## src/rtl/floating_point_unit_pkg.sv

```systemverilog
// Shared FPU types: float32 word, rounding-bit bundle, normalizer FSM states.
package floating_point_unit_pkg;

  typedef struct packed {
    logic       sign;
    logic [7:0] exponent;
    logic [22:0] mantissa;
  } float32_t;

  typedef struct packed {
    logic guard;
    logic round;
    logic sticky;
  } round_bits_t;

  typedef enum logic [1:0] {
    IDLE      = 2'd0,
    NORMALIZE = 2'd1,
    OUTPUT    = 2'd2
  } normalizer_fsm_t;

  localparam int EXP_MAX_BIASED = 255;
  localparam int NORM_SIG_WIDTH = 48;

endpackage

```

## src/rtl/floating_point_normalizer_lzc.sv

```systemverilog
// Combinational leading-zero counter; all-zero input reports WIDTH.
module leading_zero_counter #(
  parameter int WIDTH = 47,
  parameter int CW    = $clog2(WIDTH + 1)
) (
  input  logic [WIDTH-1:0] data_i,
  output logic [CW-1:0]    count_o
);

  // Scan from MSB; first set bit fixes the count.
  always_comb begin
    logic found;
    count_o = CW'(WIDTH);
    found   = 1'b0;
    for (int i = WIDTH - 1; i >= 0; i--) begin
      if (!found && data_i[i]) begin
        count_o = CW'(WIDTH - 1 - i);
        found   = 1'b1;
      end
    end
  end

endmodule

```

## src/rtl/floating_point_normalizer.sv

```systemverilog
// Multicycle post-arithmetic normalizer: wide significand + signed exponent
// in, float32 + guard/round/sticky + overflow/underflow out.
// Optional: FPU_NORMALIZER_FAST_PATH_EN lets already-normal operands skip
// the NORMALIZE state.
module floating_point_normalizer
  import floating_point_unit_pkg::*;
#(
  parameter int SHIFT_PER_CYCLE = 8
) (
  input  logic        clk_i,
  input  logic        rst_n_i,
  input  logic        flush_i,
  input  logic        data_valid_i,
  output logic        ready_o,
  input  logic        sign_i,
  input  logic [9:0]  exponent_i,
  input  logic [NORM_SIG_WIDTH-1:0] significand_i,
  output float32_t    result_o,
  output round_bits_t round_bits_o,
  output logic        overflow_o,
  output logic        underflow_o,
  output logic        data_valid_o
);

  localparam logic [5:0] SPC = 6'(SHIFT_PER_CYCLE);

  normalizer_fsm_t state_q, state_d;
  logic [47:0] sig_r, sig_d;
  // One extra exponent bit so a right step at exponent 511 cannot wrap negative.
  logic signed [10:0] exp_r, exp_d;
  logic sign_r, sign_d, sticky_r, sticky_d;

  logic [5:0]  lz, ramt, lamt;
  logic [10:0] rneed, lexp;
  logic [47:0] rmask;
  logic        fast;

  float32_t    out_res;
  round_bits_t out_rb;
  logic [7:0]  enc_exp;
  logic        out_ovf, out_unf, out_stk;

  leading_zero_counter #(.WIDTH(47)) u_lzc (.data_i(sig_r[46:0]), .count_o(lz));

  assign ready_o = (state_q == IDLE);

`ifdef FPU_NORMALIZER_FAST_PATH_EN
  assign fast = (significand_i[47:46] == 2'b01) &&
                ($signed(exponent_i) >= 10'sd1) && ($signed(exponent_i) <= 10'sd254);
`else
  assign fast = 1'b0;
`endif

  // Per-cycle shift amounts for the denormalizing right shift and the left shift.
  always_comb begin
    rneed = 11'(11'sd1 - exp_r);
    ramt  = (rneed > 11'(SPC)) ? SPC : rneed[5:0];
    rmask = ~(48'hFFFF_FFFF_FFFF << ramt);
    lexp  = 11'(exp_r - 11'sd1);
    lamt  = (lz > SPC) ? SPC : lz;
    if (11'(lamt) > lexp) lamt = lexp[5:0];
  end

  // Next-state and datapath step; flush overrides everything.
  always_comb begin
    state_d  = state_q;
    sig_d    = sig_r;
    exp_d    = exp_r;
    sign_d   = sign_r;
    sticky_d = sticky_r;
    if (flush_i) begin
      state_d = IDLE;
    end else begin
      case (state_q)
        IDLE: if (data_valid_i) begin
          sig_d    = significand_i;
          exp_d    = {exponent_i[9], exponent_i};
          sign_d   = sign_i;
          sticky_d = 1'b0;
          state_d  = fast ? OUTPUT : NORMALIZE;
        end
        NORMALIZE: begin
          if (sig_r == '0 && !sticky_r) begin
            exp_d   = '0;
            state_d = OUTPUT;
          end else if (exp_r <= 11'sd0) begin
            sig_d    = sig_r >> ramt;
            sticky_d = sticky_r | (|(sig_r & rmask));
            exp_d    = exp_r + $signed({5'b0, ramt});
          end else if (sig_r[47]) begin
            sig_d    = {1'b0, sig_r[47:1]};
            sticky_d = sticky_r | sig_r[0];
            exp_d    = exp_r + 11'sd1;
          end else if (!sig_r[46] && exp_r > 11'sd1) begin
            sig_d = sig_r << lamt;
            exp_d = exp_r - $signed({5'b0, lamt});
          end else begin
            state_d = OUTPUT;
          end
        end
        OUTPUT:  state_d = IDLE;
        default: state_d = IDLE;
      endcase
    end
  end

  // Pack the normalized operand and its rounding/exception flags.
  always_comb begin
    out_stk = (|sig_r[20:0]) | sticky_r;
    enc_exp = sig_r[46] ? exp_r[7:0] : 8'h00;
    out_ovf = (exp_r >= 11'(EXP_MAX_BIASED));
    out_res = out_ovf ? {sign_r, 8'hFF, 23'h0} : {sign_r, enc_exp, sig_r[45:23]};
    out_rb  = out_ovf ? 3'b000 : {sig_r[22], sig_r[21], out_stk};
    out_unf = !out_ovf && (enc_exp == 8'h00) && ((|sig_r) || sticky_r) && (|out_rb);
  end

  // State and working registers.
  always_ff @(posedge clk_i or negedge rst_n_i) begin
    if (!rst_n_i) begin
      state_q  <= IDLE;
      sig_r    <= '0;
      exp_r    <= '0;
      sign_r   <= 1'b0;
      sticky_r <= 1'b0;
    end else begin
      state_q  <= state_d;
      sig_r    <= sig_d;
      exp_r    <= exp_d;
      sign_r   <= sign_d;
      sticky_r <= sticky_d;
    end
  end

  // Output registers: loaded only when leaving OUTPUT, held otherwise.
  always_ff @(posedge clk_i or negedge rst_n_i) begin
    if (!rst_n_i) begin
      result_o     <= '0;
      round_bits_o <= '0;
      overflow_o   <= 1'b0;
      underflow_o  <= 1'b0;
      data_valid_o <= 1'b0;
    end else begin
      data_valid_o <= (state_q == OUTPUT) && !flush_i;
      if (state_q == OUTPUT && !flush_i) begin
        result_o     <= out_res;
        round_bits_o <= out_rb;
        overflow_o   <= out_ovf;
        underflow_o  <= out_unf;
      end
    end
  end

endmodule
```

## config.mk

```make
export PLATFORM = ihp-sg13g2
export DESIGN_NAME = floating_point_normalizer
export DESIGN_NICKNAME = d
export VERILOG_FILES = /design/src/rtl/floating_point_unit_pkg.sv /design/src/rtl/floating_point_normalizer_lzc.sv /design/src/rtl/floating_point_normalizer.sv
export SDC_FILE = /design/constraint.sdc
export NUM_CORES = 1
export LEC_CHECK = 0
export BUFFER_PORTS_ARGS = -buffer_cell sg13g2_buf_2
export CAP_MARGIN = 20
export CORE_UTILIZATION = 55
export DETAILED_ROUTE_END_ITERATION = 10
export PLACE_DENSITY = 0.78
export REMOVE_ABC_BUFFERS = 1
export SETUP_SLACK_MARGIN = 0.15
export SLEW_MARGIN = 20
export SYNTH_ARGS = -nofsm -noshare
export SYNTH_HDL_FRONTEND = slang
export SYNTH_SLANG_ARGS = --single-unit
```

## constraint.sdc

```tcl
create_clock -name clk_i -period 2 [get_ports clk_i]
set_input_delay 0.1 -clock clk_i [delete_from_list [all_inputs] [get_ports clk_i]]
set_output_delay 0.1 -clock clk_i [all_outputs]
set_load 0.01 [all_outputs]
```

# Word-level counts from Yosys, hierarchy flattened
# Index checks and enable logic that the tools add are counted.
# totals
memories	0
register_bits	101
mem_bits_ro	0
output_inout_bits	39
latchBits	0
wordCells	286
ramBits	0
input_bits	63
# op_classes
add_sub_neg	5
n_bitwise	6
div_mod_pow	0
mul	0
mux	123
eq_ne	11
order_cmp	6
reduce_logical	117
shifts	3
# op_table
cell	count
2-to-1 mux 6 bit	50
2-to-1 mux 48 bit	5
case mux 48 bit (2 select lines)	1
OR reduction 48 bit	2
2-to-1 mux 11 bit	5
logical AND 1 bit	52
logical NOT 1 bit	50
2-to-1 mux 1 bit	50
AND 48 bit	1
logical NOT 48 bit	1
NOT 48 bit	1
<< shifter 48 x 6 -> 48 bit	1
<< shifter 48 x 6 -> 48 bit, first input constant	1
right shift 48 x 6 -> 48 bit	1
2-to-1 mux 31 bit	1
case mux 11 bit (2 select lines)	1
OR reduction 21 bit	1
inequality test 4 bit, second input constant	4
2-to-1 mux 2 bit	6
AND reduction 4 bit	3
adder 11 x 2 -> 11 bit, second input constant	1
adder 11 x 7 -> 11 bit	1
greater-or-equal comparator 11 x 9 -> 1 bit, second input constant	1
> comparator 11 x 2 -> 1 bit, second input constant	1
other kinds (25)	30

# Longest topological paths before layout
# Gate-level depths: netlist of the first run.
# depth
word_depth	149
depth_mapped	17
depth_no_buf	13

# By module
# A second synthesis of the first run with hierarchy kept.
# hier_totals
hier_cells	1504
area_unflattened_um2	20799.3
# by_module_without_submodules
mod	cells_per_inst	area_per_inst_um2	seq_area_each_um2	instances
floating_point_normalizer	1410	19886.7	4947.9	1
leading_zero_counter	94	912.6	0.0	1

# Worst setup path after synthesis of the first run
# OpenSTA, ideal clock, no wires.
# synth_timing
kind	reg2reg
startpoint	register sig_r[41]
endpoint	register sig_r[33]
required_ns	1.864
path_stages_with_launch	16
arrival_ns	2.103
path_slack_ns	-0.239
setup_ns	0.136
synth_period_minus_slack_ns	2.239
n_path_buf	4
cell_sequence	dfrbpq_1 -> buf_8 -> or2_1 -> o21ai_1 -> nand3_1 -> o21ai_1 -> a21oi_2 -> or4_1 -> o21ai_1 -> buf_4 -> buf_4 -> buf_4 -> mux2_1 -> mux2_1 -> a221oi_1 -> a221oi_1
# synth_between
elab_chain_cells	135
elab_cells_between_ends	181
cone_classes	order compare (2); eq/ne (1); shift (2); mux (90); reduce/logical (86)
# synth_lines
item	line_no	rtl
start, declared	floating_point_normalizer.sv:28	logic [47:0] sig_r, sig_d;
start signal, assigned	floating_point_normalizer.sv:127	sig_r <= sig_d;
logical AND 1 bit	floating_point_normalizer_lzc.sv:16	if (!found && data_i[i]) begin
2-to-1 mux 1 bit	floating_point_normalizer_lzc.sv:16	
logical NOT 1 bit	floating_point_normalizer_lzc.sv:16	
logical AND 1 bit	floating_point_normalizer_lzc.sv:16	
2-to-1 mux 1 bit	floating_point_normalizer_lzc.sv:16	
logical NOT 1 bit	floating_point_normalizer_lzc.sv:16	
logical AND 1 bit	floating_point_normalizer_lzc.sv:16	
2-to-1 mux 1 bit	floating_point_normalizer_lzc.sv:16	
[... 119 more ...]	-	
> comparator 6 x 11 -> 1 bit	floating_point_normalizer.sv:61	if (11'(lamt) > lexp) lamt = lexp[5:0];
2-to-1 mux 6 bit	floating_point_normalizer.sv:61	
<< shifter 48 x 6 -> 48 bit	floating_point_normalizer.sv:95	sig_d = sig_r << lamt;
2-to-1 mux 48 bit	floating_point_normalizer.sv:94	end else if (!sig_r[46] && exp_r > 11'sd1) begin
2-to-1 mux 48 bit	floating_point_normalizer.sv:90	end else if (sig_r[47]) begin
2-to-1 mux 48 bit	floating_point_normalizer.sv:86	end else if (exp_r <= 11'sd0) begin
2-to-1 mux 48 bit	floating_point_normalizer.sv:83	if (sig_r == '0 && !sticky_r) begin
case mux 48 bit (2 select lines)	floating_point_normalizer.sv:74	case (state_q)
# Parallel ways exist; a longest one is shown, timed or not. The select of a mux whose other input is x is not followed.
# A chain may end at the register's enable or synchronous reset.

# Worst setup path in the final report of the first run
# layout_timing
startpoint	register sig_r[42]
endpoint	register exp_r[7]
# layout_between
elab_chain_cells	138
elab_cells_between_ends	184
cone_classes	add/sub (1); order compare (2); eq/ne (1); mux (92); reduce/logical (88)
# layout_lines
item	line_no	rtl
logical AND 1 bit	floating_point_normalizer_lzc.sv:16	
2-to-1 mux 1 bit	floating_point_normalizer_lzc.sv:16	
logical NOT 1 bit	floating_point_normalizer_lzc.sv:16	
logical AND 1 bit	floating_point_normalizer_lzc.sv:16	
2-to-1 mux 1 bit	floating_point_normalizer_lzc.sv:16	
logical NOT 1 bit	floating_point_normalizer_lzc.sv:16	
logical AND 1 bit	floating_point_normalizer_lzc.sv:16	
2-to-1 mux 1 bit	floating_point_normalizer_lzc.sv:16	
[... 122 more ...]	-	
> comparator 6 x 11 -> 1 bit	floating_point_normalizer.sv:61	
2-to-1 mux 6 bit	floating_point_normalizer.sv:61	
subtractor 11 x 7 -> 11 bit	floating_point_normalizer.sv:96	exp_d = exp_r - $signed({5'b0, lamt});
2-to-1 mux 11 bit	floating_point_normalizer.sv:94	
2-to-1 mux 11 bit	floating_point_normalizer.sv:90	
2-to-1 mux 11 bit	floating_point_normalizer.sv:86	
2-to-1 mux 11 bit	floating_point_normalizer.sv:83	
case mux 11 bit (2 select lines)	floating_point_normalizer.sv:74	
end signal, assigned	floating_point_normalizer.sv:128	exp_r <= exp_d;
end, declared	floating_point_normalizer.sv:30	logic signed [10:0] exp_r, exp_d;
# Parallel ways exist; a longest one is shown, timed or not. The select of a mux whose other input is x is not followed.

==> results of run 1 <==
## power by group through the flow
stage | Sequential, µW | Clock, µW | Combinational (µW)
finish | 4260 | 1910 | 11000
CTS | 4230 | 1920 | 9830
global placement | 4220 | 0 | 8940
detailed placement | 4240 | 0 | 9190
global route | 4320 | 2000 | 11500
floorplan | 4560 | 0 | 5240
## synthesized netlist by cell type, drive strengths merged
cell / instances
and2: 24
nand3: 29
nor3: 27
nand3b: 3
nand2: 146
dfrbpq: 101
or3: 9
mux4: 24
nand2b: 12
nand4: 13
inv: 27
buf: 171
o21ai: 148
or4: 10
and4: 3
nor4: 23
xor2: 4
and3: 10
mux2: 221
xnor2: 3
a22oi: 20
a221oi: 86
a21oi: 67
or2: 11
nor2b: 3
nor2: 125
a21o: 19
## logic make-up (layout without fill, tap and decap cells)
kind of cell | after synthesis | in the layout | synth area share, %
AOI/OAI and AO/OA | 340 | 340 | 19.2
xor gates and xnor gates | 7 | 7 | 0.533
buffers and inverters | 198 | 727 | 8.39
DFF | 101 | 101 | 25.9
muxes | 245 | 245 | 25.8
and+or+nand+nor | 448 | 448 | 20.1
## layout make-up
class / count / area share [%]
multi-input cells: 1040 / 50.6
repair buffers: 672 / 26.0
flip-flops and latches: 101 / 19.6
clock buffers: 17 / 2.96
inverters: 27 / 0.609
clock inverters: 11 / 0.236
## routing by layer
layer   global-route usage, %  up-vias  share of wire, %
Metal2                   40.4     6349                41
Metal1                      -     6046                 -
Metal4                   2.41      108                18
Metal5                  0.151        -               1.3
Metal3                   25.2     1616                40
## state kept, by name, summed over array words and instances (netlist names)
| register | count |
|---|---|
| data_valid_o | 1 |
| exp_r | 11 |
| overflow_o | 1 |
| result_o | 32 |
| round_bits_o | 3 |
| sig_r | 48 |
| sign_r | 1 |
| state_q | 2 |
| sticky_r | 1 |
| underflow_o | 1 |
## per-stage QoR
step / setup slack [ns] / hold slack (ns)
floorplan: -1.83 / 0.197
global placement: -0.378 / 0.270
detailed placement: -0.400 / 0.276
CTS: -0.362 / 0.000800
global route: -0.719 / 0.00126
finish: -0.608 / 0.0231
## worst max-delay path, cell delays in order (launching register included)
cell	delay (ns)
dfrbpq_2	0.20
or2_1	0.11
o21ai_1	0.20
a21oi_2	0.11
or4_1	0.18
buf_1	0.07
buf_1	0.06
a221oi_1	0.29
nor4_2	0.13
nor4_1	0.20
buf_2	0.14
a21oi_2	0.08
nor4_2	0.22
buf_1	0.12
a22oi_1	0.07
or4_1	0.22
nand4_1	0.06
## repair_timing
action,in CTS,in global routing
setup buffers,47,25
hold buffers,3,3
gates resized for setup,88,60
pin swaps,118,84
endpoints found under the hold margin,3,3
setup endpoints to repair,59,60
## how the worst max path moves through the flow
| stage | from | endpoint | slack [ns] | depth (start not counted) |
|---|---|---|---|---|
| finish | sig_r[42] | exp_r[7] | -0.61 | 16 |
| global route | sig_r[42] | sig_r[36] | -0.72 | 16 |
| CTS | sig_r[42] | sig_r[29] | -0.36 | 16 |
| detailed placement | sig_r[41] | sig_r[29] | -0.40 | 16 |
| global placement | sig_r[39] | sig_r[16] | -0.38 | 13 |
| floorplan | sig_r[46] | sig_r[33] | -1.83 | 12 |
==> flow_results.xml, run 1 <==
<?xml version="1.0" encoding="UTF-8"?>
<metrics>
  <group name="run_status">
    <metric name="run_status" unit="">complete, but fails checks</metric>
    <metric name="failed_checks" unit="">fanout limit, setup timing</metric>
  </group>
  <group name="finish">
    <metric name="layout_common_cells" unit="">417 x buf_1, 208 x mux2_1, 160 x buf_2</metric>
    <metric name="multi_input_comb_area" unit="µm²">12800</metric>
    <metric name="layoutNonFillerInstCount" unit="">1868</metric>
    <metric name="fillerInstances" unit="">1354</metric>
    <metric name="area.sequential" unit="µm²">4970</metric>
    <metric name="finish.instance_area" unit="µm²">25300</metric>
    <metric name="synthToLayoutAreaGrowth" unit="%">32.7</metric>
    <metric name="post_route_cells_drive_above_1_share" unit="%">18.5</metric>
    <metric name="finalNetCount" unit="">1922</metric>
    <metric name="layout.cells.most_common" unit="">buf_1</metric>
    <metric name="final_core_util" unit="%">75.1</metric>
    <metric name="antenna_cells_inserted" unit="">0</metric>
  </group>
  <group name="sta">
    <metric name="setup_viol" unit="">59</metric>
    <metric name="fmax" unit="MHz">383</metric>
    <metric name="timing.max_slew.rel_slack" unit="%">81.6</metric>
    <metric name="unrepaired_setup_endpoints_after_global_routing" unit="">true</metric>
    <metric name="setup-tns-final" unit="ns">-27.28</metric>
    <metric name="maxSlewViolCount" unit="">0</metric>
    <metric name="fanout_violations" unit="">1</metric>
    <metric name="finalHoldViolCount" unit="">0</metric>
    <metric name="fin_crit_sh" unit="%">130</metric>
    <metric name="worst-slew-pin-transition" unit="ns">0.462</metric>
    <metric name="post-route-min-period" unit="ns">2.61</metric>
    <metric name="layout_setup_ws" unit="ns">-0.608</metric>
    <metric name="worst_clock_skew" unit="ns">0.0171</metric>
  </group>
  <group name="route">
    <metric name="drt_drc_violations_left" unit="">0</metric>
    <metric name="wire_per_inst" unit="µm">35.5</metric>
    <metric name="wl_metal4" unit="µm">11600</metric>
    <metric name="antenna_left" unit="">0</metric>
    <metric name="route.vias.total" unit="">14100</metric>
    <metric name="dr_wl_metal3" unit="µm">26500</metric>
    <metric name="via_per_inst" unit="">7.56</metric>
    <metric name="metal2Wirelength" unit="µm">27300</metric>
    <metric name="first_iter_violations" unit="">1664</metric>
    <metric name="wl" unit="µm">66400</metric>
    <metric name="drtPass1Iterations" unit="">5</metric>
  </group>
  <group name="power">
    <metric name="vdd_ir_drop_max" unit="V">0.0170</metric>
    <metric name="share_seq_of_total_power" unit="%">24.8</metric>
    <metric name="power_report.internal_total" unit="µW">10200</metric>
    <metric name="clk_pwr_share" unit="%">11.1</metric>
    <metric name="p_leak" unit="µW">0.756</metric>
    <metric name="total_switching_power" unit="µW">6970</metric>
    <metric name="power.density_cell_area" unit="nW/µm²">679</metric>
    <metric name="pwr-share-comb" unit="%">64.1</metric>
    <metric name="total_power" unit="µW">17200</metric>
    <metric name="sw_ratio" unit="%">40.5</metric>
  </group>
  <group name="cts">
    <metric name="worstSkewPairLatency" unit="ns">0.32</metric>
    <metric name="cts.sink_count" unit="">101</metric>
    <metric name="clock_tree.htree_level_count" unit="">4</metric>
    <metric name="cts_buffers" unit="">17</metric>
    <metric name="tritoncts" unit="">done</metric>
    <metric name="clock_tree.root_cell" unit="">buf_8</metric>
    <metric name="maximum_root_to_sink_buffer_count" unit="">2</metric>
    <metric name="cts.clk_slew.worst_paths" unit="ns">0.03</metric>
  </group>
  <group name="setup_path">
    <metric name="critPathMaxFanout" unit="">4</metric>
    <metric name="critPathCaptureType" unit="">register</metric>
    <metric name="required" unit="ns">2.17</metric>
    <metric name="setup.reg_to_reg.worst_slack" unit="ns">-0.61</metric>
    <metric name="r2r_cells" unit="">16</metric>
    <metric name="r2r_start" unit="">sig_r[42]</metric>
    <metric name="worstReg2RegEnd" unit="">exp_r[7]</metric>
    <metric name="path_type_of_the_worst_setup_path" unit="">register to register</metric>
    <metric name="start_kind" unit="">register</metric>
    <metric name="critPathArrivalTime" unit="ns">2.78</metric>
  </group>
  <group name="logic_synthesis">
    <metric name="synth_seq_cells" unit="">101</metric>
    <metric name="synth.yosys.seq_area_share" unit="%">25.9</metric>
    <metric name="netlist_instances" unit="">1339</metric>
    <metric name="synth_area_per_cell" unit="µm²">14.2</metric>
    <metric name="yosys.area.top_type" unit="">dfrbpq_1</metric>
    <metric name="synth.lib_cells_used.distinct" unit="">37</metric>
    <metric name="synth_top_area_share" unit="%">25.9</metric>
    <metric name="mappedNetlistArea" unit="µm²">19100</metric>
    <metric name="yosys_warnings" unit="">1</metric>
    <metric name="post_synth_main_area_contributors" unit="">dfrbpq_1 26%, mux2_1 21%, o21ai_1 7.0%</metric>
  </group>
  <group name="floorplanning">
    <metric name="die_span_in_y" unit="µm">221</metric>
    <metric name="io-pin-count" unit="">102</metric>
    <metric name="floorplan.initialDensity" unit="%">56.6</metric>
    <metric name="core.rowCount" unit="">48</metric>
    <metric name="fp.coreArea" unit="µm²">33700</metric>
    <metric name="die-width" unit="µm">221</metric>
    <metric name="inserted_tap_cell_count" unit="">0</metric>
    <metric name="floorplan.die_area" unit="µm²">49000</metric>
  </group>
  <group name="global_routing">
    <metric name="via_count_of_the_first_global_routing_pass" unit="">12700</metric>
    <metric name="antenna_found_initial" unit="">0</metric>
    <metric name="overflow" unit="">0</metric>
    <metric name="grt_pass1_wl" unit="µm">92600</metric>
    <metric name="global_route.usage.total" unit="%">16.6</metric>
    <metric name="grt_max_degree" unit="">17</metric>
  </group>
  <group name="placed_design">
    <metric name="io_buffer_count" unit="">101</metric>
    <metric name="cell_total_after_placement" unit="">1762</metric>
    <metric name="gpl.final_weighted_congestion" unit="">0.595</metric>
    <metric name="hpwl" unit="µm">46400</metric>
    <metric name="dpl-instance-area" unit="µm²">22900</metric>
  </group>
  <group name="hold_path">
    <metric name="hold_depth" unit="">3</metric>
    <metric name="min_delay_worst_endpoint" unit="">sig_r[43]</metric>
    <metric name="worst_hold_path_type" unit="">input port to register</metric>
    <metric name="hold_path_startpoint" unit="">significand_i[43]</metric>
  </group>
  <group name="run">
    <metric name="maxCapViolCount" unit="">0</metric>
  </group>
</metrics>
No activity file was read; power rests on OpenSTA's default activity.
==> inputs of run 2 (changes only) <==
--- a/config.mk
+++ b/config.mk
@@ -8,6 +8,7 @@
 export BUFFER_PORTS_ARGS = -buffer_cell sg13g2_buf_2
 export CAP_MARGIN = 20
 export CORE_UTILIZATION = 55
+export CTS_CLUSTER_DIAMETER = 30
 export DETAILED_ROUTE_END_ITERATION = 10
 export PLACE_DENSITY = 0.78
 export REMOVE_ABC_BUFFERS = 1
==> constraint.sdc (replaced) <==
create_clock -name clk_i -period 2 [get_ports clk_i]
set_input_delay 0.3 -clock clk_i [delete_from_list [all_inputs] [get_ports clk_i]]
set_output_delay 0.3 -clock clk_i [all_outputs]
set_load 0.01 [all_outputs]
==> flow_results.xml, run 2 (synthesized netlist as in run 1, its figures left out) <==
<?xml version="1.0" encoding="UTF-8"?>
<metrics>
  <group name="run_status">
    <metric name="run_status" unit="">complete, but fails checks</metric>
    <metric name="failed_checks" unit="">fanout limit, setup timing</metric>
  </group>
  <group name="cts">
    <metric name="maximum_root_to_sink_buffer_count" unit="">2</metric>
    <metric name="clock_tree.htree_level_count" unit="">4</metric>
    <metric name="cts.clk_slew.worst_paths" unit="ns">0.03</metric>
    <metric name="clock_tree.root_cell" unit="">buf_8</metric>
    <metric name="cts.hold.buffers_added" unit="">0</metric>
    <metric name="tritoncts" unit="">done</metric>
    <metric name="cts_buffers" unit="">17</metric>
    <metric name="worstSkewPairLatency" unit="ns">0.31</metric>
    <metric name="cts.sink_count" unit="">101</metric>
  </group>
  <group name="finish">
    <metric name="layout.cells.most_common" unit="">buf_1</metric>
    <metric name="final_core_util" unit="%">76.1</metric>
    <metric name="synthToLayoutAreaGrowth" unit="%">34.4</metric>
    <metric name="post_route_cells_drive_above_1_share" unit="%">19.7</metric>
    <metric name="antenna_cells_inserted" unit="">0</metric>
    <metric name="finish.instance_area" unit="µm²">25700</metric>
    <metric name="top_regs" unit="">sig_r (48), result_o (32), exp_r (11)</metric>
    <metric name="layout_common_cells" unit="">436 x buf_1, 210 x mux2_1, 180 x buf_2</metric>
    <metric name="finalNetCount" unit="">1950</metric>
    <metric name="flip_flop_count_of_the_largest_register_after_layout" unit="">48</metric>
    <metric name="fillerInstances" unit="">1326</metric>
    <metric name="max_flop_register" unit="">sig_r</metric>
  </group>
  <group name="setup_path">
    <metric name="setup.reg_to_reg.worst_slack" unit="ns">-0.67</metric>
    <metric name="path_type_of_the_worst_setup_path" unit="">register to register</metric>
    <metric name="critPathArrivalTime" unit="ns">2.82</metric>
    <metric name="start_kind" unit="">register</metric>
    <metric name="r2r_cells" unit="">18</metric>
    <metric name="required" unit="ns">2.15</metric>
    <metric name="cp_max_delay_cell" unit="">or4_1</metric>
    <metric name="critical-path-max-stage-delay" unit="ns">0.24</metric>
    <metric name="critPathCaptureType" unit="">register</metric>
    <metric name="cp_cell_sequence" unit="">or2_1 &gt; o21ai_1 &gt; a21oi_1 &gt; or4_1 &gt; a22oi_1 &gt; buf_2 &gt; buf_4 &gt; buf_8 &gt; nand3b_1 &gt; a221oi_1 &gt; nor2_1 &gt; buf_8 &gt; buf_2 &gt; and3_2 &gt; a22oi_1 &gt; buf_1 &gt; nand3_1 &gt; nand4_1</metric>
    <metric name="critPathMaxFanout" unit="">5</metric>
  </group>
  <group name="sta">
    <metric name="setup-tns-final" unit="ns">-32.57</metric>
    <metric name="fanout_violations" unit="">1</metric>
    <metric name="worst_clock_skew" unit="ns">0.00794</metric>
    <metric name="maxSlewViolCount" unit="">0</metric>
    <metric name="post-route-min-period" unit="ns">2.67</metric>
    <metric name="unrepaired_setup_endpoints_after_global_routing" unit="">true</metric>
    <metric name="fmax" unit="MHz">374</metric>
    <metric name="worst-slew-pin-transition" unit="ns">0.497</metric>
    <metric name="setup_viol" unit="">93</metric>
    <metric name="timing.max_slew.rel_slack" unit="%">80.2</metric>
    <metric name="finalHoldViolCount" unit="">0</metric>
    <metric name="fin_crit_sh" unit="%">134</metric>
    <metric name="layout_setup_ws" unit="ns">-0.674</metric>
  </group>
  <group name="route">
    <metric name="wl" unit="µm">70100</metric>
    <metric name="wl_metal4" unit="µm">13300</metric>
    <metric name="antenna_left" unit="">0</metric>
    <metric name="drtPass1Iterations" unit="">5</metric>
    <metric name="via_per_inst" unit="">7.76</metric>
    <metric name="metal2Wirelength" unit="µm">27800</metric>
    <metric name="drt_drc_violations_left" unit="">0</metric>
    <metric name="dr_wl_metal3" unit="µm">27800</metric>
    <metric name="route.vias.total" unit="">14700</metric>
    <metric name="wire_per_inst" unit="µm">37.0</metric>
    <metric name="first_iter_violations" unit="">2039</metric>
  </group>
  <group name="floorplanning">
    <metric name="floorplan.initialDensity" unit="%">56.6</metric>
    <metric name="floorplan.die_area" unit="µm²">49000</metric>
    <metric name="core.rowCount" unit="">48</metric>
    <metric name="io-pin-count" unit="">102</metric>
    <metric name="inserted_tap_cell_count" unit="">0</metric>
    <metric name="die-width" unit="µm">221</metric>
    <metric name="fp.coreArea" unit="µm²">33700</metric>
    <metric name="die_span_in_y" unit="µm">221</metric>
  </group>
  <group name="placed_design">
    <metric name="io_buffer_count" unit="">101</metric>
    <metric name="dpl-instance-area" unit="µm²">22900</metric>
    <metric name="hpwl" unit="µm">47000</metric>
    <metric name="place_worst_setup_slack" unit="ns">-0.454</metric>
    <metric name="gpl.final_weighted_congestion" unit="">0.616</metric>
  </group>
  <group name="global_routing">
    <metric name="via_count_of_the_first_global_routing_pass" unit="">12900</metric>
    <metric name="global_route.usage.total" unit="%">16.8</metric>
    <metric name="overflow" unit="">0</metric>
    <metric name="grt_max_degree" unit="">17</metric>
    <metric name="grt_pass1_wl" unit="µm">94100</metric>
    <metric name="antenna_found_initial" unit="">0</metric>
  </group>
  <group name="power">
    <metric name="vdd_ir_drop_max" unit="V">0.0149</metric>
    <metric name="p_leak" unit="µW">0.745</metric>
    <metric name="power.density_cell_area" unit="nW/µm²">697</metric>
  </group>
  <group name="run">
    <metric name="maxCapViolCount" unit="">0</metric>
  </group>
  <group name="hold_path">
    <metric name="hold_depth" unit="">2</metric>
    <metric name="worst_hold_path_type" unit="">input port to register</metric>
  </group>
</metrics>
run 2: changes by cell type in the layout (fill, tap and decap cells not counted), moves of 7 or more:
cell / before / now
a21oi_1: 56 / 49
a21oi_2: 11 / 18
buf_1: 417 / 436
buf_2: 160 / 180
buf_4: 29 / 21
nand2_1: 131 / 122
nand2_2: 15 / 24
run 2: path summary, 6_finish.rpt:
path / startpoint / end
setup / recovery: sig_r[42] / exp_r[7]
hold / removal: sign_i / sign_r
setup reg to reg: sig_r[42] / exp_r[7]
hold reg to reg: result_o[20] / result_o[20]
max in group asynchronous: rst_n_i / sig_r[5]
min in group asynchronous: rst_n_i / round_bits_o[1]
run 2: what timing repair did:
item / in CTS / in global routing
endpoints found under the setup margin: 59 / 60
setup buffers: 55 / 53
pin swaps: 101 / 91
gates resized for setup: 89 / 98
run 2: power breakdown:
group | internal (µW) | switching (µW)
registers | 3880 | 409
clock network | 1220 | 657
logic | 5440 | 6270
run 2: stage by stage:
step | hold WS (ns) | instances | total power (µW)
2_1_floorplan | 0.270 | 1168 | 9800
3_3_place_gp | 0.272 | 1760 | 13200
3_5_place_dp | 0.275 | 1760 | 13500
4_1_cts | 0.169 | 1843 | 16100
5_1_grt | 0.165 | 1896 | 18400
6_report | 0.189 | 1896 | 17900
run 2: layer usage:
| layer | vias up | part of all wire [%] | track usage (%) |
|---|---|---|---|
| Metal3 | 1871 | 40 | 25.4 |
| Metal4 | 184 | 19 | 3.01 |
| Metal2 | 6554 | 40 | 40.3 |
| Metal1 | 6101 | - | - |
| Metal5 | - | 1.8 | 0.230 |
run 2: layout make-up:
class,instances,area [µm²],area share (%)
timing repair buffer,700,6870,26.8
clock buffer,17,749,2.92
multi-input combinational,1040,12800,50.0
sequential,101,4970,19.4
inverter,27,169,0.658
clock inverter,11,59.9,0.233
run 2: worst max-delay path: cells and delay by family (launching register included):
kind,cells,cell delay [ns]
simple gates,7,0.97
compound gates,5,0.71
buf+inv,6,0.63
flops,1,0.20
==> inputs of run 3 (changes only) <==
--- a/config.mk
+++ b/config.mk
@@ -7,11 +7,12 @@
 export LEC_CHECK = 0
 export BUFFER_PORTS_ARGS = -buffer_cell sg13g2_buf_2
 export CAP_MARGIN = 20
-export CORE_UTILIZATION = 55
+export CELL_PAD_IN_SITES_DETAIL_PLACEMENT = 1
+export CELL_PAD_IN_SITES_GLOBAL_PLACEMENT = 1
+export CORE_UTILIZATION = 44
 export CTS_CLUSTER_DIAMETER = 30
 export DETAILED_ROUTE_END_ITERATION = 10
-export PLACE_DENSITY = 0.78
-export REMOVE_ABC_BUFFERS = 1
+export PLACE_DENSITY_LB_ADDON = 0.1
 export SETUP_SLACK_MARGIN = 0.15
 export SLEW_MARGIN = 20
 export SYNTH_ARGS = -nofsm -noshare
==> flow_results.xml, run 3 (synthesized netlist as in run 1, its figures left out) <==
<?xml version="1.0" encoding="UTF-8"?>
<metrics>
  <group name="run_status">
    <metric name="run_status" unit="">complete, but fails checks</metric>
    <metric name="failed_checks" unit="">fanout limit, setup timing</metric>
  </group>
  <group name="setup_path">
    <metric name="critical_path.top_delay_family" unit="">compound AO/OA/AOI/OAI gates</metric>
    <metric name="start_kind" unit="">register</metric>
    <metric name="critPathMaxFanout" unit="">5</metric>
    <metric name="critPathArrivalTime" unit="ns">2.97</metric>
    <metric name="cp_max_delay_cell" unit="">a221oi_1</metric>
    <metric name="crit_buf_inv" unit="">7</metric>
    <metric name="path_type_of_the_worst_setup_path" unit="">register to register</metric>
    <metric name="critPathCaptureType" unit="">register</metric>
    <metric name="required" unit="ns">2.18</metric>
    <metric name="critical-path-max-stage-delay" unit="ns">0.25</metric>
    <metric name="cp_cell_sequence" unit="">or2_1 &gt; o21ai_1 &gt; buf_2 &gt; nand3_1 &gt; o21ai_1 &gt; a21oi_2 &gt; buf_2 &gt; buf_2 &gt; buf_1 &gt; o21ai_1 &gt; buf_1 &gt; buf_2 &gt; and2_2 &gt; buf_8 &gt; o21ai_1 &gt; a221oi_1 &gt; a221oi_1 &gt; nand3b_1</metric>
  </group>
  <group name="cts">
    <metric name="maximum_root_to_sink_buffer_count" unit="">2</metric>
    <metric name="clock_tree.root_cell" unit="">buf_8</metric>
    <metric name="cts.clk_slew.worst_paths" unit="ns">0.03</metric>
    <metric name="cts_buffers" unit="">17</metric>
    <metric name="tritoncts" unit="">done</metric>
    <metric name="clock_tree.htree_level_count" unit="">4</metric>
    <metric name="worstSkewPairLatency" unit="ns">0.30</metric>
    <metric name="cts.sink_count" unit="">101</metric>
  </group>
  <group name="placed_design">
    <metric name="io_buffer_count" unit="">101</metric>
    <metric name="place_worst_setup_slack" unit="ns">-0.790</metric>
    <metric name="hpwl" unit="µm">53400</metric>
    <metric name="dpl-instance-area" unit="µm²">23400</metric>
    <metric name="gpl.final_weighted_congestion" unit="">0.524</metric>
  </group>
  <group name="route">
    <metric name="first_iter_violations" unit="">1250</metric>
    <metric name="drt_drc_violations_left" unit="">0</metric>
    <metric name="via_per_inst" unit="">7.01</metric>
    <metric name="antenna_left" unit="">0</metric>
    <metric name="route.vias.total" unit="">13400</metric>
    <metric name="wl" unit="µm">71300</metric>
    <metric name="wire_per_inst" unit="µm">37.2</metric>
    <metric name="drtPass1Iterations" unit="">5</metric>
  </group>
  <group name="global_routing">
    <metric name="gr-usage-metal3" unit="%">24.1</metric>
    <metric name="grt_max_degree" unit="">17</metric>
    <metric name="grt_pass1_wl" unit="µm">99800</metric>
    <metric name="antenna_found_initial" unit="">0</metric>
    <metric name="overflow" unit="">0</metric>
    <metric name="global_route.usage.total" unit="%">14.9</metric>
    <metric name="via_count_of_the_first_global_routing_pass" unit="">13200</metric>
    <metric name="grt.busiest_layer" unit="">Metal2</metric>
    <metric name="groute.layer.metal2.usage" unit="%">35.6</metric>
    <metric name="groute.layer.metal4.usage" unit="%">1.14</metric>
  </group>
  <group name="finish">
    <metric name="antenna_cells_inserted" unit="">0</metric>
    <metric name="final_core_util" unit="%">61.1</metric>
    <metric name="flip_flop_count_of_the_largest_register_after_layout" unit="">48</metric>
    <metric name="synthToLayoutAreaGrowth" unit="%">35.8</metric>
    <metric name="max_flop_register" unit="">sig_r</metric>
    <metric name="post_route_cells_drive_above_1_share" unit="%">20.5</metric>
    <metric name="layout_common_cells" unit="">428 x buf_1, 209 x mux2_1, 186 x buf_2</metric>
    <metric name="top_regs" unit="">sig_r (48), result_o (32), exp_r (11)</metric>
    <metric name="layout.cells.most_common" unit="">buf_1</metric>
    <metric name="finish.instance_area" unit="µm²">25900</metric>
    <metric name="finalNetCount" unit="">1970</metric>
    <metric name="fillerInstances" unit="">2983</metric>
  </group>
  <group name="sta">
    <metric name="unrepaired_setup_endpoints_after_global_routing" unit="">true</metric>
    <metric name="setup-tns-final" unit="ns">-38.24</metric>
    <metric name="worst_clock_skew" unit="ns">0.00694</metric>
    <metric name="finalHoldWorstSlack" unit="ns">0.190</metric>
    <metric name="fmax" unit="MHz">358</metric>
    <metric name="post-route-min-period" unit="ns">2.79</metric>
    <metric name="finalHoldViolCount" unit="">0</metric>
    <metric name="maxSlewViolCount" unit="">0</metric>
    <metric name="fin_crit_sh" unit="%">140</metric>
    <metric name="fanout_violations" unit="">1</metric>
    <metric name="layout_setup_ws" unit="ns">-0.792</metric>
    <metric name="worst-slew-pin-transition" unit="ns">0.630</metric>
    <metric name="timing.max_slew.rel_slack" unit="%">74.9</metric>
    <metric name="setup_viol" unit="">58</metric>
  </group>
  <group name="power">
    <metric name="power.density_cell_area" unit="nW/µm²">687</metric>
    <metric name="p_leak" unit="µW">1.01</metric>
    <metric name="vdd_ir_drop_max" unit="V">0.0178</metric>
  </group>
  <group name="floorplanning">
    <metric name="die_span_in_y" unit="µm">243</metric>
    <metric name="core.rowCount" unit="">54</metric>
    <metric name="inserted_tap_cell_count" unit="">0</metric>
    <metric name="die-width" unit="µm">243</metric>
    <metric name="floorplan.initialDensity" unit="%">45.0</metric>
    <metric name="fp.coreArea" unit="µm²">42400</metric>
    <metric name="io-pin-count" unit="">102</metric>
    <metric name="floorplan.die_area" unit="µm²">59200</metric>
  </group>
  <group name="hold_path">
    <metric name="worst_hold_path_type" unit="">input port to register</metric>
  </group>
  <group name="logic_synthesis">
    <metric name="synth.net_count" unit="">1402</metric>
  </group>
  <group name="run">
    <metric name="maxCapViolCount" unit="">0</metric>
  </group>
</metrics>
run 3: cell count changes in the layout (fill, tap and decap cells not counted), sizes merged:
cell  delta
buf     +20
run 3: timing repair:
action | CTS | global route
hold buffers | 0 | 0
resized for setup | 98 | 71
pin swaps | 100 | 78
endpoints found under the setup margin | 60 | 60
setup buffers | 65 | 40
hold endpoints to repair | 0 | 0
run 3: power breakdown:
| group | switching, µW | total (µW) | internal [µW] |
|---|---|---|---|
| Clock | 724 | 1940 | 1220 |
| Combinational | 6050 | 11600 | 5560 |
| Sequential | 385 | 4260 | 3880 |
run 3: metrics by stage:
stage	std cells	power, µW
after floorplan	1339	10100
after global placement	1781	13700
after detailed placement	1783	13900
after CTS	1876	16800
after global routing	1916	18600
final	1916	17800
run 3: path summary, 6_finish.rpt:
kind	from	endpoint	slack [ns]	cells past startpoint
setup / recovery	sig_r[42]	sig_r[46]	-0.79	18
hold / removal	sign_i	sign_r	0.19	2
setup reg to reg	sig_r[42]	sig_r[46]	-0.79	18
hold reg to reg	result_o[25]	result_o[25]	0.28	2
max in group asynchronous	rst_n_i	result_o[8]	1.15	4
min in group asynchronous	rst_n_i	sig_r[0]	0.36	2
run 3: area by class of cell:
type / instances / area (µm²) / share of cell area, %
multi-input cells: 1040 / 12800 / 49.4
clock inverters: 11 / 59.9 / 0.231
repair buffers: 720 / 7170 / 27.7
clock buffers: 17 / 749 / 2.89
inverters: 27 / 156 / 0.602
flip-flops and latches: 101 / 4970 / 19.2
run 3: metal layers:
metal,routed length (µm),vias up,share of wire (%)
Metal5,230,-,0.32
Metal4,6530,26,9.2
Metal3,31000,830,44
Metal2,33500,6434,47
Metal1,-,6144,-
run 3: worst reg2reg max path, stage delays in order, from the launching register on:
cell and delay, ns:
dfrbpq_2 0.19, or2_1 0.11, o21ai_1 0.19, buf_2 0.14, nand3_1 0.12, o21ai_1 0.21
a21oi_2 0.13, buf_2 0.11, buf_2 0.08, buf_1 0.07, o21ai_1 0.18, buf_1 0.13
buf_2 0.08, and2_2 0.17, buf_8 0.11, o21ai_1 0.06, a221oi_1 0.25, a221oi_1 0.20
nand3b_1 0.15
